`config.mk`:
```
export PLATFORM = asap7
export DESIGN_NAME = if_stage
export DESIGN_NICKNAME = d
export VERILOG_FILES = /design/src/rtl/if_stage.sv
export SDC_FILE = /design/constraint.sdc
export NUM_CORES = 1
export LEC_CHECK = 0
export ABC_AREA = 1
export BUFFER_PORTS_ARGS = -buffer_cell BUFx4_ASAP7_75t_R
export CORE_MARGIN = 1.5
export CORE_UTILIZATION = 55
export CORNER = BC
export CTS_BUF_LIST = BUFx4_ASAP7_75t_R
export DETAILED_ROUTE_END_ITERATION = 8
export HOLD_SLACK_MARGIN = 3.0
export PLACE_DENSITY = 0.8
export SETUP_SLACK_MARGIN = 5.0
export SYNTH_ARGS = -nofsm -noshare
export SYNTH_HDL_FRONTEND = slang
export SYNTH_SLANG_ARGS = --single-unit
```
`constraint.sdc`:
```
# times in ps, capacitances in fF
create_clock -name clk -period 180 [get_ports clk]
set_input_delay 36 -clock clk [delete_from_list [all_inputs] [get_ports clk]]
set_output_delay 36 -clock clk [all_outputs]
set_load 10 [all_outputs]
```
`src/rtl/if_stage.sv`:
```
// if_stage: program counter, IF/ID register and an 8-deep return-address stack for CALL/RET.
module if_stage (
    input  logic        clk,
    input  logic        rst_n,
    input  logic        stall,
    output logic [18:0] imem_addr,
    input  logic [18:0] imem_rdata,
    input  logic        id_jump,
    input  logic        id_push,
    input  logic        id_ret,
    input  logic [18:0] id_jump_target,
    input  logic        ex_branch_taken,
    input  logic [18:0] ex_branch_target,
    output logic [18:0] if_id_instr,
    output logic [18:0] if_id_pc,
    output logic        if_id_valid,
    output logic        ras_overflow,
    output logic        ras_underflow
);
    logic [18:0] pc;
    logic [18:0] ras [8];
    logic [3:0]  sp;
    logic [2:0]  top_idx;
    logic        idq, do_ret, do_push, do_jmp, redirect;
    logic [18:0] ras_top, next_pc;

    assign imem_addr = pc;

    always_comb begin
        idq      = if_id_valid & ~stall & ~ex_branch_taken;
        do_ret   = idq & id_ret;
        do_push  = idq & id_push & ~id_ret;
        do_jmp   = idq & id_jump;
        redirect = ex_branch_taken | do_ret | do_jmp;
        top_idx  = sp[2:0] - 3'd1;
        ras_top  = (sp == 4'd0) ? 19'd0 : ras[top_idx];
        next_pc  = ex_branch_taken ? ex_branch_target :
                   do_ret          ? ras_top :
                   do_jmp          ? id_jump_target :
                   stall           ? pc : pc + 19'd1;
    end

    always_ff @(posedge clk or negedge rst_n) begin
        if (!rst_n) begin
            pc            <= '0;
            if_id_instr   <= '0;
            if_id_pc      <= '0;
            if_id_valid   <= 1'b0;
            sp            <= '0;
            ras_overflow  <= 1'b0;
            ras_underflow <= 1'b0;
        end else begin
            pc <= next_pc;
            if (redirect) begin
                if_id_instr <= '0;
                if_id_pc    <= '0;
                if_id_valid <= 1'b0;
            end else if (!stall) begin
                if_id_instr <= imem_rdata;
                if_id_pc    <= pc;
                if_id_valid <= 1'b1;
            end
            if (do_ret) begin
                if (sp == 4'd0) ras_underflow <= 1'b1;
                else sp <= sp - 4'd1;
            end else if (do_push) begin
                if (sp[3]) ras_overflow <= 1'b1;
                else sp <= sp + 4'd1;
            end
        end
    end

    // stack storage is deliberately left out of reset
    always_ff @(posedge clk) begin
        if (do_push && !sp[3]) ras[sp[2:0]] <= if_id_pc + 19'd1;
    end
endmodule
```
== Yosys cells after proc, flatten, opt, wreduce, memory -nomap -nowiden ==
Memory sizes are Yosys's and may differ from the RTL's.
Index checks and enable logic that the tools add are counted.

* Bits in writable memories: 152
* Memories: 1
* Register bits after elaboration: 64
* Output and inout bits: 60
* Logic and storage cells: 55

{| class="wikitable"
|+ Memories
! memory !! depth !! width !! rd ports !! clocked after Yosys merged registers in !! write ports !! line !! RTL
|-
| ras || 8 || 19 || 1 || 0 || 1 || 21 || <nowiki>logic [18:0] ras [8];</nowiki>
|}

* Add/sub/neg operators: 5
* Bitwise logic cells: 12
* Mux-type cells: 17
* Equal/unequal tests: 4
* Reductions and logical operators: 8

{| class="wikitable"
|+ Operator list
! kind !! number
|-
| $mux W19 || 9
|-
| $add A19 B1 Y19 const B || 2
|-
| $mux W4 || 4
|-
| $and A1 B1 Y1 || 6
|-
| $reduce_and A3 Y1 || 2
|-
| $add A4 B1 Y4 const B || 1
|-
| $logic_not A4 Y1 || 1
|-
| $mux W1 || 4
|-
| $ne A2 B1 Y1 const B || 2
|-
| $ne A4 B1 Y1 const B || 1
|-
| $not A1 Y1 || 4
|-
| $reduce_and A2 Y1 || 2
|-
| $sub A4 B1 Y4 const B || 1
|-
| $sub A3 B1 Y3 const B || 1
|-
| $ne A2 B2 Y1 const B || 1
|-
| $or A1 B1 Y1 || 2
|-
| $reduce_bool A2 Y1 || 1
|-
| $logic_and A1 B1 Y1 || 1
|-
| $logic_not A1 Y1 || 1
|}

== Depth between registers and ports, before layout ==
Gate-level depths: netlist (run 1).

* Depth in word-level cells: 8
* Mapped depth: 10
* Gate-level depth less buffers: 8

== Worst setup path before layout (run 1) ==
No wires, ideal clock.

* Path kind: reg-to-reg
* Start: register if_id_valid
* End: memory ras[1][8]
* Data arrival time: 206.2 ps
* Clock period less this slack: 220.8 ps
* Path slack: -40.8 ps
* Library setup time: 14.6 ps
* Stages on the path, launching flop included: 10
* Cell sequence: DFFASRHQNx1 > INVx2 > AND2x2 > AND3x4 > BUFx3 > AND4x1 > BUFx3 > BUFx4f > NAND2x1 > OAI21x1

* Longest elaborated chain between the ends: 7

{| class="wikitable"
|+ RTL lines
! element !! line !! RTL
|-
| from (decl) || 16 || <nowiki>output logic if_id_valid,</nowiki>
|-
| from (signal assigned) || 48 || <nowiki>if_id_valid <= 1'b0;</nowiki>
|-
| from (signal assigned) || 57 || <nowiki>if_id_valid <= 1'b0;</nowiki>
|-
| from (signal assigned) || 61 || <nowiki>if_id_valid <= 1'b1;</nowiki>
|-
| $and A1 B1 Y1 (2 in a row) || 30 || <nowiki>idq = if_id_valid & ~stall & ~ex_branch_taken;</nowiki>
|-
| $and A1 B1 Y1 (2 in a row) || 32 || <nowiki>do_push = idq & id_push & ~id_ret;</nowiki>
|-
| $logic_and A1 B1 Y1 || 75 || <nowiki>if (do_push && !sp[3]) ras[sp[2:0]] <= if_id_pc + 19'd1;</nowiki>
|-
| $mux W1 || 75 ||
|-
| $mux W1 (not written as such) || 75 ||
|-
| to (decl) || 21 ||
|}

No other way between the ends.

== Worst setup path after layout (run 1) ==
* Start: register if_id_valid
* End: memory ras[2][15]

Same word-level chain as after synthesis.

==> results of run 1 <==
==> cell families after synthesis <==
kind of cell    Yosys count
buf+inv                 214
xor+xnor                 24
flops                   216
other cells               1
compound gates          510
simple gates            244
==> layout by cell type (no fill, tap or decap), drive strengths merged <==
cell type	count
XOR2	23
TIEHI	64
AO32	39
NOR3	7
OAI21	182
INV	143
AND4	2
AOI21	46
OA21	41
DFFASRHQN	64
NOR2	97
AOI211	4
AND2	23
AO22	9
NAND3	4
OAI22	18
BUF	605
OA22	2
XNOR2	1
AO21	123
OR2	1
DFFHQN	152
NAND2	92
AND3	18
AOI22	46
==> through the flow <==
| step | instances | hold WS [ps] | power (W) | setup WS [ps] |
|---|---|---|---|---|
| after floorplan | 1272 | 19.1 | 0.00514 | -27.7 |
| after global placement | 1603 | 34.0 | 0.00594 | -33.9 |
| after detailed placement | 1603 | 34.5 | 0.00597 | -36.8 |
| after CTS | 1889 | 5.07 | 0.00784 | -24.6 |
| after global routing | 1932 | 2.86 | 0.00831 | -44.8 |
| final | 1932 | 5.30 | 0.00820 | -39.2 |
==> path summary, 6_finish.rpt <==
| path | cells past startpoint | slack [ps] | to | from |
|---|---|---|---|---|
| worst max-delay path | 9 | -39 | ras[2][15] | if_id_valid |
| worst min-delay path | 4 | 5 | if_id_instr[5] | imem_rdata[5] |
| worst max register to register | 9 | -39 | ras[2][15] | if_id_valid |
| worst min register to register | 1 | 37 | ras[1][7] | ras[1][7] |
| max in group asynchronous | 5 | 101 | sp[1] | rst_n |
| min in group asynchronous | 5 | 14 | imem_addr[10] | rst_n |
==> final cells by class <==
class                      count  area share, %
clock buffer                  54           2.32
clock inverter                 8          0.190
inverter                     134           3.07
multi-input combinational    778           37.9
sequential                   216           28.8
tap                          126           1.54
tie                           64           1.18
timing repair buffer         551           24.9
timing repair inverter         1         0.0245
==> registers in the layout (all words and copies together) (netlist names) <==
register	flops
ras_underflow	1
ras	152
imem_addr	19
sp	4
if_id_pc	19
ras_overflow	1
if_id_valid	1
if_id_instr	19
==> repair_timing <==
| item | in CTS | in global routing |
|---|---|---|
| gates resized for setup | 337 | 53 |
| cloned | 17 | 1 |
| setup buffers | 116 | 53 |
| endpoints found under the hold margin | 76 | 0 |
| hold buffers | 92 | 0 |
| pin swaps | 86 | 67 |
| endpoints found under the setup margin | 271 | 269 |
==> synthesized netlist by cell type (3+ instances only) <==
cell / instances
XOR2x2: 23
AND3x1: 17
NOR3x1: 6
INVx1: 129
AOI21x1: 46
DFFASRHQNx1: 64
OA21x2: 41
NOR2x2: 8
NOR2x1: 89
BUFx6f: 5
AOI211x1: 4
AOI22x1: 46
AO32x1: 39
OAI21x1: 182
BUFx3: 15
OAI22x1: 18
INVx2: 4
NAND3x1: 3
AO22x1: 9
AND2x2: 21
NAND2x1: 85
BUFx4f: 3
NAND2x2: 7
AO21x1: 123
BUFx2: 57
DFFHQNx1: 152
==> layer usage <==
metal  vias to the layer above  wire length [µm]  track usage, %
M7                           -                 7               0
M6                           6                 2               0
M5                           6               380            4.76
M4                         372               891            3.50
M3                        1809              3140            33.4
M2                        8222              1490            30.2
M1                        5213                 -               -
==> power groups by stage <==
| stage | clock [W] | combinational (W) | sequential [W] |
|---|---|---|---|
| 5_1_grt | 0.00147 | 0.00430 | 0.00255 |
| 6_report | 0.00143 | 0.00423 | 0.00254 |
| 3_3_place_gp | 0 | 0.00337 | 0.00257 |
| 3_5_place_dp | 0 | 0.00340 | 0.00257 |
| 4_1_cts | 0.00138 | 0.00395 | 0.00251 |
| 2_1_floorplan | 0 | 0.00259 | 0.00254 |
==> worst max-delay path, delay by kind of cell, from the launching register on <==
kind                   cells  cell delay, ps
DFF                        1              48
and+or+nand+nor            5              89
AOI/OAI and AO/OA          1              10
buffers and inverters      3              49
==> metrics.yaml, run 1 <==
outcome:
  outcome: "complete, but fails checks"
  violations: "negative setup slack"
layout:
  area_growth_pct: 43.2
  seqCellArea_um2: 68.6
  drive_above_1_share_pct: 47.8
  multi_input_area_um2: 90.2
  fin_nets: 1847
  fillers: 894
  num_antenna_cells: 0
  post-route-util_pct: 80.7
  fin_area_um2: 238
power:
  p_seq_share_pct: 31.0
  p_int_w: 0.00489
  power.switching_w: 0.00331
  pwr-share-clk_pct: 17.4
  cellPowerDensity_mw_per_mm2: 34500
  switching_share_pct: 40.4
  combPwrFrac_pct: 51.6
  leakagePower_nw: 168
  max-vdd-ir-drop_mv: 16.6
floorplanning:
  die_w_um: 20.4
  ios: 124
  die_height_um: 20.4
  rows: 63
  dieArea_um2: 415
  initial_core_util_pct: 56.3
  core_area_um2: 295
detailed_routing:
  antenna_left: 0
  routedWlPerCell_um: 3.06
  drt_iter0_drc: 470
  via_per_inst: 8.09
  drc: 0
  num_vias: 15600
  drtPass1Iterations: 5
  drt_wl_total_um: 5910
grt:
  grt_pass1_wl_um: 7770
  grt-ovfl-total: 0
  grt_max_degree: 40
  grt_usage_pct: 14.9
  first_global_vias: 13900
timing:
  maxSlewViolCount: 0
  fin_crit_ps: 219
  finalSetupTns_ps: -5954
  rsz0062_at_grt: "yes"
  period_share_pct: 122
  max_freq_ghz: 4.56
  slew_headroom_pct: 56.8
  worstMarginPinSlew_ps: 138
  clock_skew_ps: 7.71
  finalSetupViolCount: 260
  setup_ws_ps: -39.2
  hold_violations: 0
logic_synthesis:
  yosys-top-cells-area: "DFFHQNx1, DFFASRHQNx1, OAI21x1"
  syn_inst: 1209
  yosys_warnings: 1
  yosys.area_share.xor_xnor_pct: 2.32
  synth_fa_ha_area_share_pct: 0
  ys_ff_latch: 216
  synth_comb_area_leader: "compound AO/OA/AOI/OAI gates"
  async_reset_ff_share_pct: 29.6
  synth_sequential_area_ratio_pct: 41.3
  avgSynthCellArea_um2: 0.137
  netlist_area_um2: 166
  synth.distinct_cells: 36
  yosys.area_share.simple_pct: 14.2
  synth_largest_area_cell: "DFFHQNx1"
  synthFlopType: "DFFHQNx1"
  synth_compound_area_share_pct: 34.7
  yosysTopAreaCellShare_pct: 26.7
clock_network:
  cts_tree: "built"
  cts.htree.levels: 2
  cts_buffers: 37
  numClockSinks: 216
  insertion_delay_ps: 73
  cts.path.max_buffers: 3
  cts_root_buffer: "BUFx4"
  cts.clk_slew.worst_paths_ps: 16
worst_setup_path:
  arrival_ps: 275
  path_max_fanout: 7
  max_stage_delay_ps: 48
  path_cells: "INVx3 > AND2x4 > AND3x4 > NAND2x2 > NOR2x2 > NAND2x2 > BUFx6f > BUFx6f > OAI21x1"
  critPathSlowestCell: "DFFASRHQNx1"
  start_kind: "flop"
  worstSetupPathType: "flop to flop"
  cp.required_ps: 236
  worstSetupEndpointType: "flop"
placed_design:
  port_buffers: 123
  dpl_cell_area_um2: 196
  place.gp.congestion: 0.592
  dp.final_hpwl_um: 3080
job:
  maxCapViolations: 0
hold_path:
  hold_class: "input port to flop"
Note: power is estimated with default switching activity, not from simulation.
==> run 2, diff against run 1 <==
--- a/config.mk
+++ b/config.mk
@@ -13,7 +13,7 @@
 export CTS_BUF_LIST = BUFx4_ASAP7_75t_R
 export DETAILED_ROUTE_END_ITERATION = 8
 export HOLD_SLACK_MARGIN = 3.0
-export PLACE_DENSITY = 0.8
+export PLACE_DENSITY = 0.77
 export SETUP_SLACK_MARGIN = 5.0
 export SYNTH_ARGS = -nofsm -noshare
 export SYNTH_HDL_FRONTEND = slang
==> constraint.sdc (replaced) <==
# times in ps, capacitances in fF
create_clock -name clk -period 260 [get_ports clk]
set_input_delay 52 -clock clk [delete_from_list [all_inputs] [get_ports clk]]
set_output_delay 52 -clock clk [all_outputs]
set_load 10 [all_outputs]
==> metrics.yaml, run 2 (synthesis gave the netlist of run 1 again) <==
outcome:
  outcome: "finished, final reports clean"
worst_setup_path:
  path_max_fanout: 16
  cpLargestDelayFamily: "simple AND/OR/NAND/NOR gates"
  r2r_slack_ps: 13
  path_cells: "NAND2x2 > NOR2x2 > AND2x4 > NOR2x2 > OAI21x1 > AOI21x1 > OAI21x1 > NAND2x1"
  cp.depth: 8
  arrival_ps: 302
  worstSetupEndpointType: "flop"
  start_kind: "flop"
  cp.required_ps: 315
  critPathSlowestCell: "DFFASRHQNx1"
  reg2reg_depth: 8
  max_stage_delay_ps: 66
  worst-path-buf-inv: 0
  worstSetupPathType: "flop to flop"
grt:
  grt-ovfl-total: 0
  first_global_vias: 11200
  busiest_layer: "M2"
  grt_pass1_wl_um: 6060
  grt_usage_pct: 11.4
  grt_max_degree: 65
  grt_use_m3_pct: 24.1
  grtUsagem4_pct: 2.32
  m2_usage_pct: 25.9
placed_design:
  dpl_cell_area_um2: 184
  dpl.cell_count: 1491
  port_buffers: 123
  dp.final_hpwl_um: 2870
  place.gp.congestion: 0.574
  pre_cts_ws_ps: 4.89
detailed_routing:
  antenna_left: 0
  via_per_inst: 7.71
  wl_m2_um: 1360
  drt_iter0_drc: 236
  drt_wl_total_um: 3930
  drc: 0
  num_vias: 12300
  route.m3.wl_um: 2020
  routedWlPerCell_um: 2.48
  m4_length_um: 400
  drtPass1Iterations: 4
power:
  leakagePower_nw: 112
  max-vdd-ir-drop_mv: 10.8
  cellPowerDensity_mw_per_mm2: 25000
layout:
  fin_area_um2: 192
  largest_reg_flops: 152
  final_cells: 1589
  area_growth_pct: 15.8
  fin_nets: 1506
  drive_above_1_share_pct: 26.5
  num_antenna_cells: 0
  most-common-layout-cells: "OAI21x1, BUFx4, DFFHQNx1, INVx1, AO21x1"
  final_common_cell: "OAI21x1"
timing:
  fin_crit_ps: 247
  clock_skew_ps: 4.70
  finalSetupViolCount: 0
  worstMarginPinSlew_ps: 168
  rsz0062_at_grt: "no"
  maxSlewViolCount: 0
  holdWs_ps: 6.53
  period_share_pct: 95.0
  max_freq_ghz: 4.05
  hold_violations: 0
  setup_ws_ps: 13.1
  slew_headroom_pct: 47.5
  finalSetupTns_ps: 0
floorplanning:
  die_height_um: 20.4
  initial_core_util_pct: 56.3
  core_area_um2: 295
  ios: 124
  rows: 63
  die_w_um: 20.4
  dieArea_um2: 415
clock_network:
  cts.htree.levels: 2
  numClockSinks: 216
  cts_tree: "built"
  cts_buffers: 38
  cts.path.max_buffers: 3
  insertion_delay_ps: 69
  cts_root_buffer: "BUFx4"
  cts.clk_slew.worst_paths_ps: 14
  cts_setup_buffers: 0
hold_path:
  hold_class: "input port to asynchronous set/reset pin"
job:
  maxCapViolations: 0
[run 2: cell count changes in the layout (fill, tap and decap cells not counted), sizes merged]
cell  previous run  this run
BUF            605       266
INV            143       139
[run 2: final timing paths]
kind,from,endpoint
hold / removal,rst_n,if_id_instr[13]
setup / recovery,sp[0],imem_addr[6]
max in group asynchronous,rst_n,if_id_pc[0]
hold reg to reg,ras[1][10],ras[1][10]
min in group clk,imem_rdata[9],if_id_instr[9]
setup reg to reg,sp[0],imem_addr[6]
[run 2: stage by stage]
step,utilization [%],total power [W]
4_1_cts,65.2,0.00481
3_3_place_gp,62.3,0.00385
6_report,65.2,0.00482
2_1_floorplan,-,0.00349
5_1_grt,65.2,0.00495
3_5_place_dp,62.3,0.00386
[run 2: power breakdown]
group | switching, W | internal [W]
clock network | 0.000458 | 0.000514
registers | 0.000189 | 0.00156
logic | 0.00128 | 0.000812
total | 0.00193 | 0.00289
[run 2: metal layers]
layer  vias up  share of wire [%]
M7           -                  0
M3         827                 51
M2        6750                 35
M1        4531                  -
M6           0                  0
M4         145                 10
M5           2                3.9
[run 2: final cells by class]
| cell class | count | area [µm²] |
|---|---|---|
| multi-input combinational | 778 | 85.0 |
| clock buffer | 56 | 5.72 |
| tap | 126 | 3.67 |
| sequential | 216 | 68.6 |
| timing repair buffer | 210 | 20.3 |
| inverter | 134 | 5.98 |
| clock inverter | 5 | 0.306 |
| fill | 1531 | 102 |
| tie | 64 | 2.80 |
[run 2: repair_timing]
| item | 4_1_cts | 5_1_grt |
|---|---|---|
| endpoints found under the setup margin | 1 | 3 |
| hold endpoints to repair | 44 | 0 |
| resized for setup | 1 | 1 |
| hold buffers | 37 | 0 |
==> run 3, diff against run 2 <==
--- a/config.mk
+++ b/config.mk
@@ -8,12 +8,13 @@
 export ABC_AREA = 1
 export BUFFER_PORTS_ARGS = -buffer_cell BUFx4_ASAP7_75t_R
 export CORE_MARGIN = 1.5
-export CORE_UTILIZATION = 55
+export CORE_UTILIZATION = 61
 export CORNER = BC
 export CTS_BUF_LIST = BUFx4_ASAP7_75t_R
 export DETAILED_ROUTE_END_ITERATION = 8
+export GPL_ROUTABILITY_DRIVEN = 0
 export HOLD_SLACK_MARGIN = 3.0
-export PLACE_DENSITY = 0.77
+export PLACE_DENSITY = 0.83
 export SETUP_SLACK_MARGIN = 5.0
 export SYNTH_ARGS = -nofsm -noshare
 export SYNTH_HDL_FRONTEND = slang
==> constraint.sdc (replaced) <==
# times in ps, capacitances in fF
create_clock -name clk -period 240 [get_ports clk]
set_input_delay 48 -clock clk [delete_from_list [all_inputs] [get_ports clk]]
set_output_delay 48 -clock clk [all_outputs]
set_load 10 [all_outputs]
==> metrics.yaml, run 3 (synthesis gave the netlist of run 1 again) <==
timing:
  rsz0062_at_grt: "no"
  finalSetupViolCount: 0
  slew_headroom_pct: 42.6
  maxSlewViolCount: 0
  hold_violations: 0
  holdWs_ps: 5.39
  max_freq_ghz: 4.38
  fin_crit_ps: 228
  period_share_pct: 95.1
  clock_skew_ps: 6.14
  worstMarginPinSlew_ps: 184
job:
  maxCapViolations: 0
power:
  cellPowerDensity_mw_per_mm2: 27200
  leakagePower_nw: 116
  max-vdd-ir-drop_mv: 19.9
worst_setup_path:
  worst-path-buf-inv: 3
  worstSetupEndpointType: "flop"
  path_max_fanout: 22
  arrival_ps: 285
  worstSetupPathType: "flop to flop"
  cp.required_ps: 296
  path_cells: "INVx2 > AND2x2 > AND3x4 > BUFx3 > AND4x1 > BUFx6f > NAND2x1 > OAI21x1"
  cpLargestDelayFamily: "simple AND/OR/NAND/NOR gates"
  start_kind: "flop"
  critPathSlowestCell: "DFFASRHQNx1"
  max_stage_delay_ps: 44
layout:
  fin_nets: 1534
  largest_reg_flops: 152
  most-common-layout-cells: "OAI21x1, BUFx4, DFFHQNx1, INVx1, AO21x1"
  drive_above_1_share_pct: 27.9
  final_common_cell: "OAI21x1"
  fin_area_um2: 196
  num_antenna_cells: 0
  area_growth_pct: 17.8
clock_network:
  cts.path.max_buffers: 3
  cts_root_buffer: "BUFx4"
  cts_buffers: 38
  cts_tree: "built"
  cts.clk_slew.worst_paths_ps: 15
  cts_resized: 0
  insertion_delay_ps: 70
  numClockSinks: 216
  cts.htree.levels: 2
detailed_routing:
  routedWlPerCell_um: 2.47
  antenna_left: 0
  drtPass1Iterations: 4
  drt_iter0_drc: 291
  drt_wl_total_um: 3990
  route.m3.wl_um: 2120
  top_layer_used: "M5"
  drc: 0
  via_per_inst: 7.73
  m4_length_um: 473
  num_vias: 12500
  wl_m2_um: 1250
floorplanning:
  ios: 124
  initial_core_util_pct: 62.3
  die_w_um: 19.5
  dieArea_um2: 380
  core_area_um2: 267
  die_height_um: 19.5
  rows: 60
placed_design:
  port_buffers: 123
  dp.final_hpwl_um: 2890
  dpl_cell_area_um2: 185
grt:
  grt_pass1_wl_um: 6120
  grt_max_degree: 65
  grt_usage_pct: 12.3
  first_global_vias: 11400
  grt-ovfl-total: 0
outcome:
  outcome: "finished, final reports clean"
hold_path:
  hold_class: "input port to flop"
-- run 3: cell types whose count changed in the layout (fill, tap and decap cells not counted) --
| cell | change |
|---|---|
| BUFx6f | +12 |
| BUFx2 | +4 |
| BUFx4 | +2 |
| BUFx3 | +12 |
| INVx1 | +3 |
| INVx3 | +1 |
| INVx2 | -1 |
-- run 3: cell type report --
type                            count  area, µm²
Clock buffer                       58       5.92
Clock inverter                      8      0.481
Fill cell                        1338       71.2
Inverter                          134       5.95
Multi-Input combinational cell    778       85.0
Sequential cell                   216       68.6
Tap cell                          120       3.50
Tie cell                           64       2.80
Timing Repair Buffer              238       23.4
-- run 3: worst paths after layout --
check	depth (start not counted)	start	endpoint	slack, ps
max in group asynchronous	3	rst_n	if_id_instr[18]	168
min in group asynchronous	3	rst_n	imem_addr[16]	10
setup reg to reg	8	if_id_valid	ras[1][2]	12
hold / removal	3	imem_rdata[6]	if_id_instr[6]	5
setup / recovery	8	if_id_valid	ras[1][2]	12
hold reg to reg	1	ras[1][1]	ras[1][1]	35
-- run 3: tightest hold or removal path: cells and delay by family --
| kind | cells | cell delay, ps |
|---|---|---|
| AO/OA/AOI/OAI | 1 | 13 |
| buffers and inverters | 2 | 27 |
-- run 3: repair_timing --
action                                  CTS  global route
hold buffers                             37             4
setup buffers                             0             9
hold endpoints to repair                 53             6
endpoints found under the setup margin    0            12
-- run 3: per-layer routing --
layer	track usage, %	up-vias
M1	-	4592
M2	27.2	6774
M3	26.9	955
M4	2.36	176
M5	3.06	0
M6	0	0
M7	0	-
-- run 3: where the power goes --
group	internal (W)	switching (W)
Combinational	0.000922	0.00142
Clock	0.000580	0.000509
Sequential	0.00169	0.000201
-- run 3: through the flow --
step	instances	utilization (%)	setup TNS [ps]	power (W)	worst slack, ps
floorplan	1272	-	0	0.00378	19.2
global placement	1500	69.5	0	0.00419	0.977
detailed placement	1500	69.5	-3.32	0.00421	-1.54
CTS	1603	72.9	0	0.00528	7.64
global route	1616	73.3	0	0.00546	5.26
finish	1616	73.3	0	0.00532	11.7
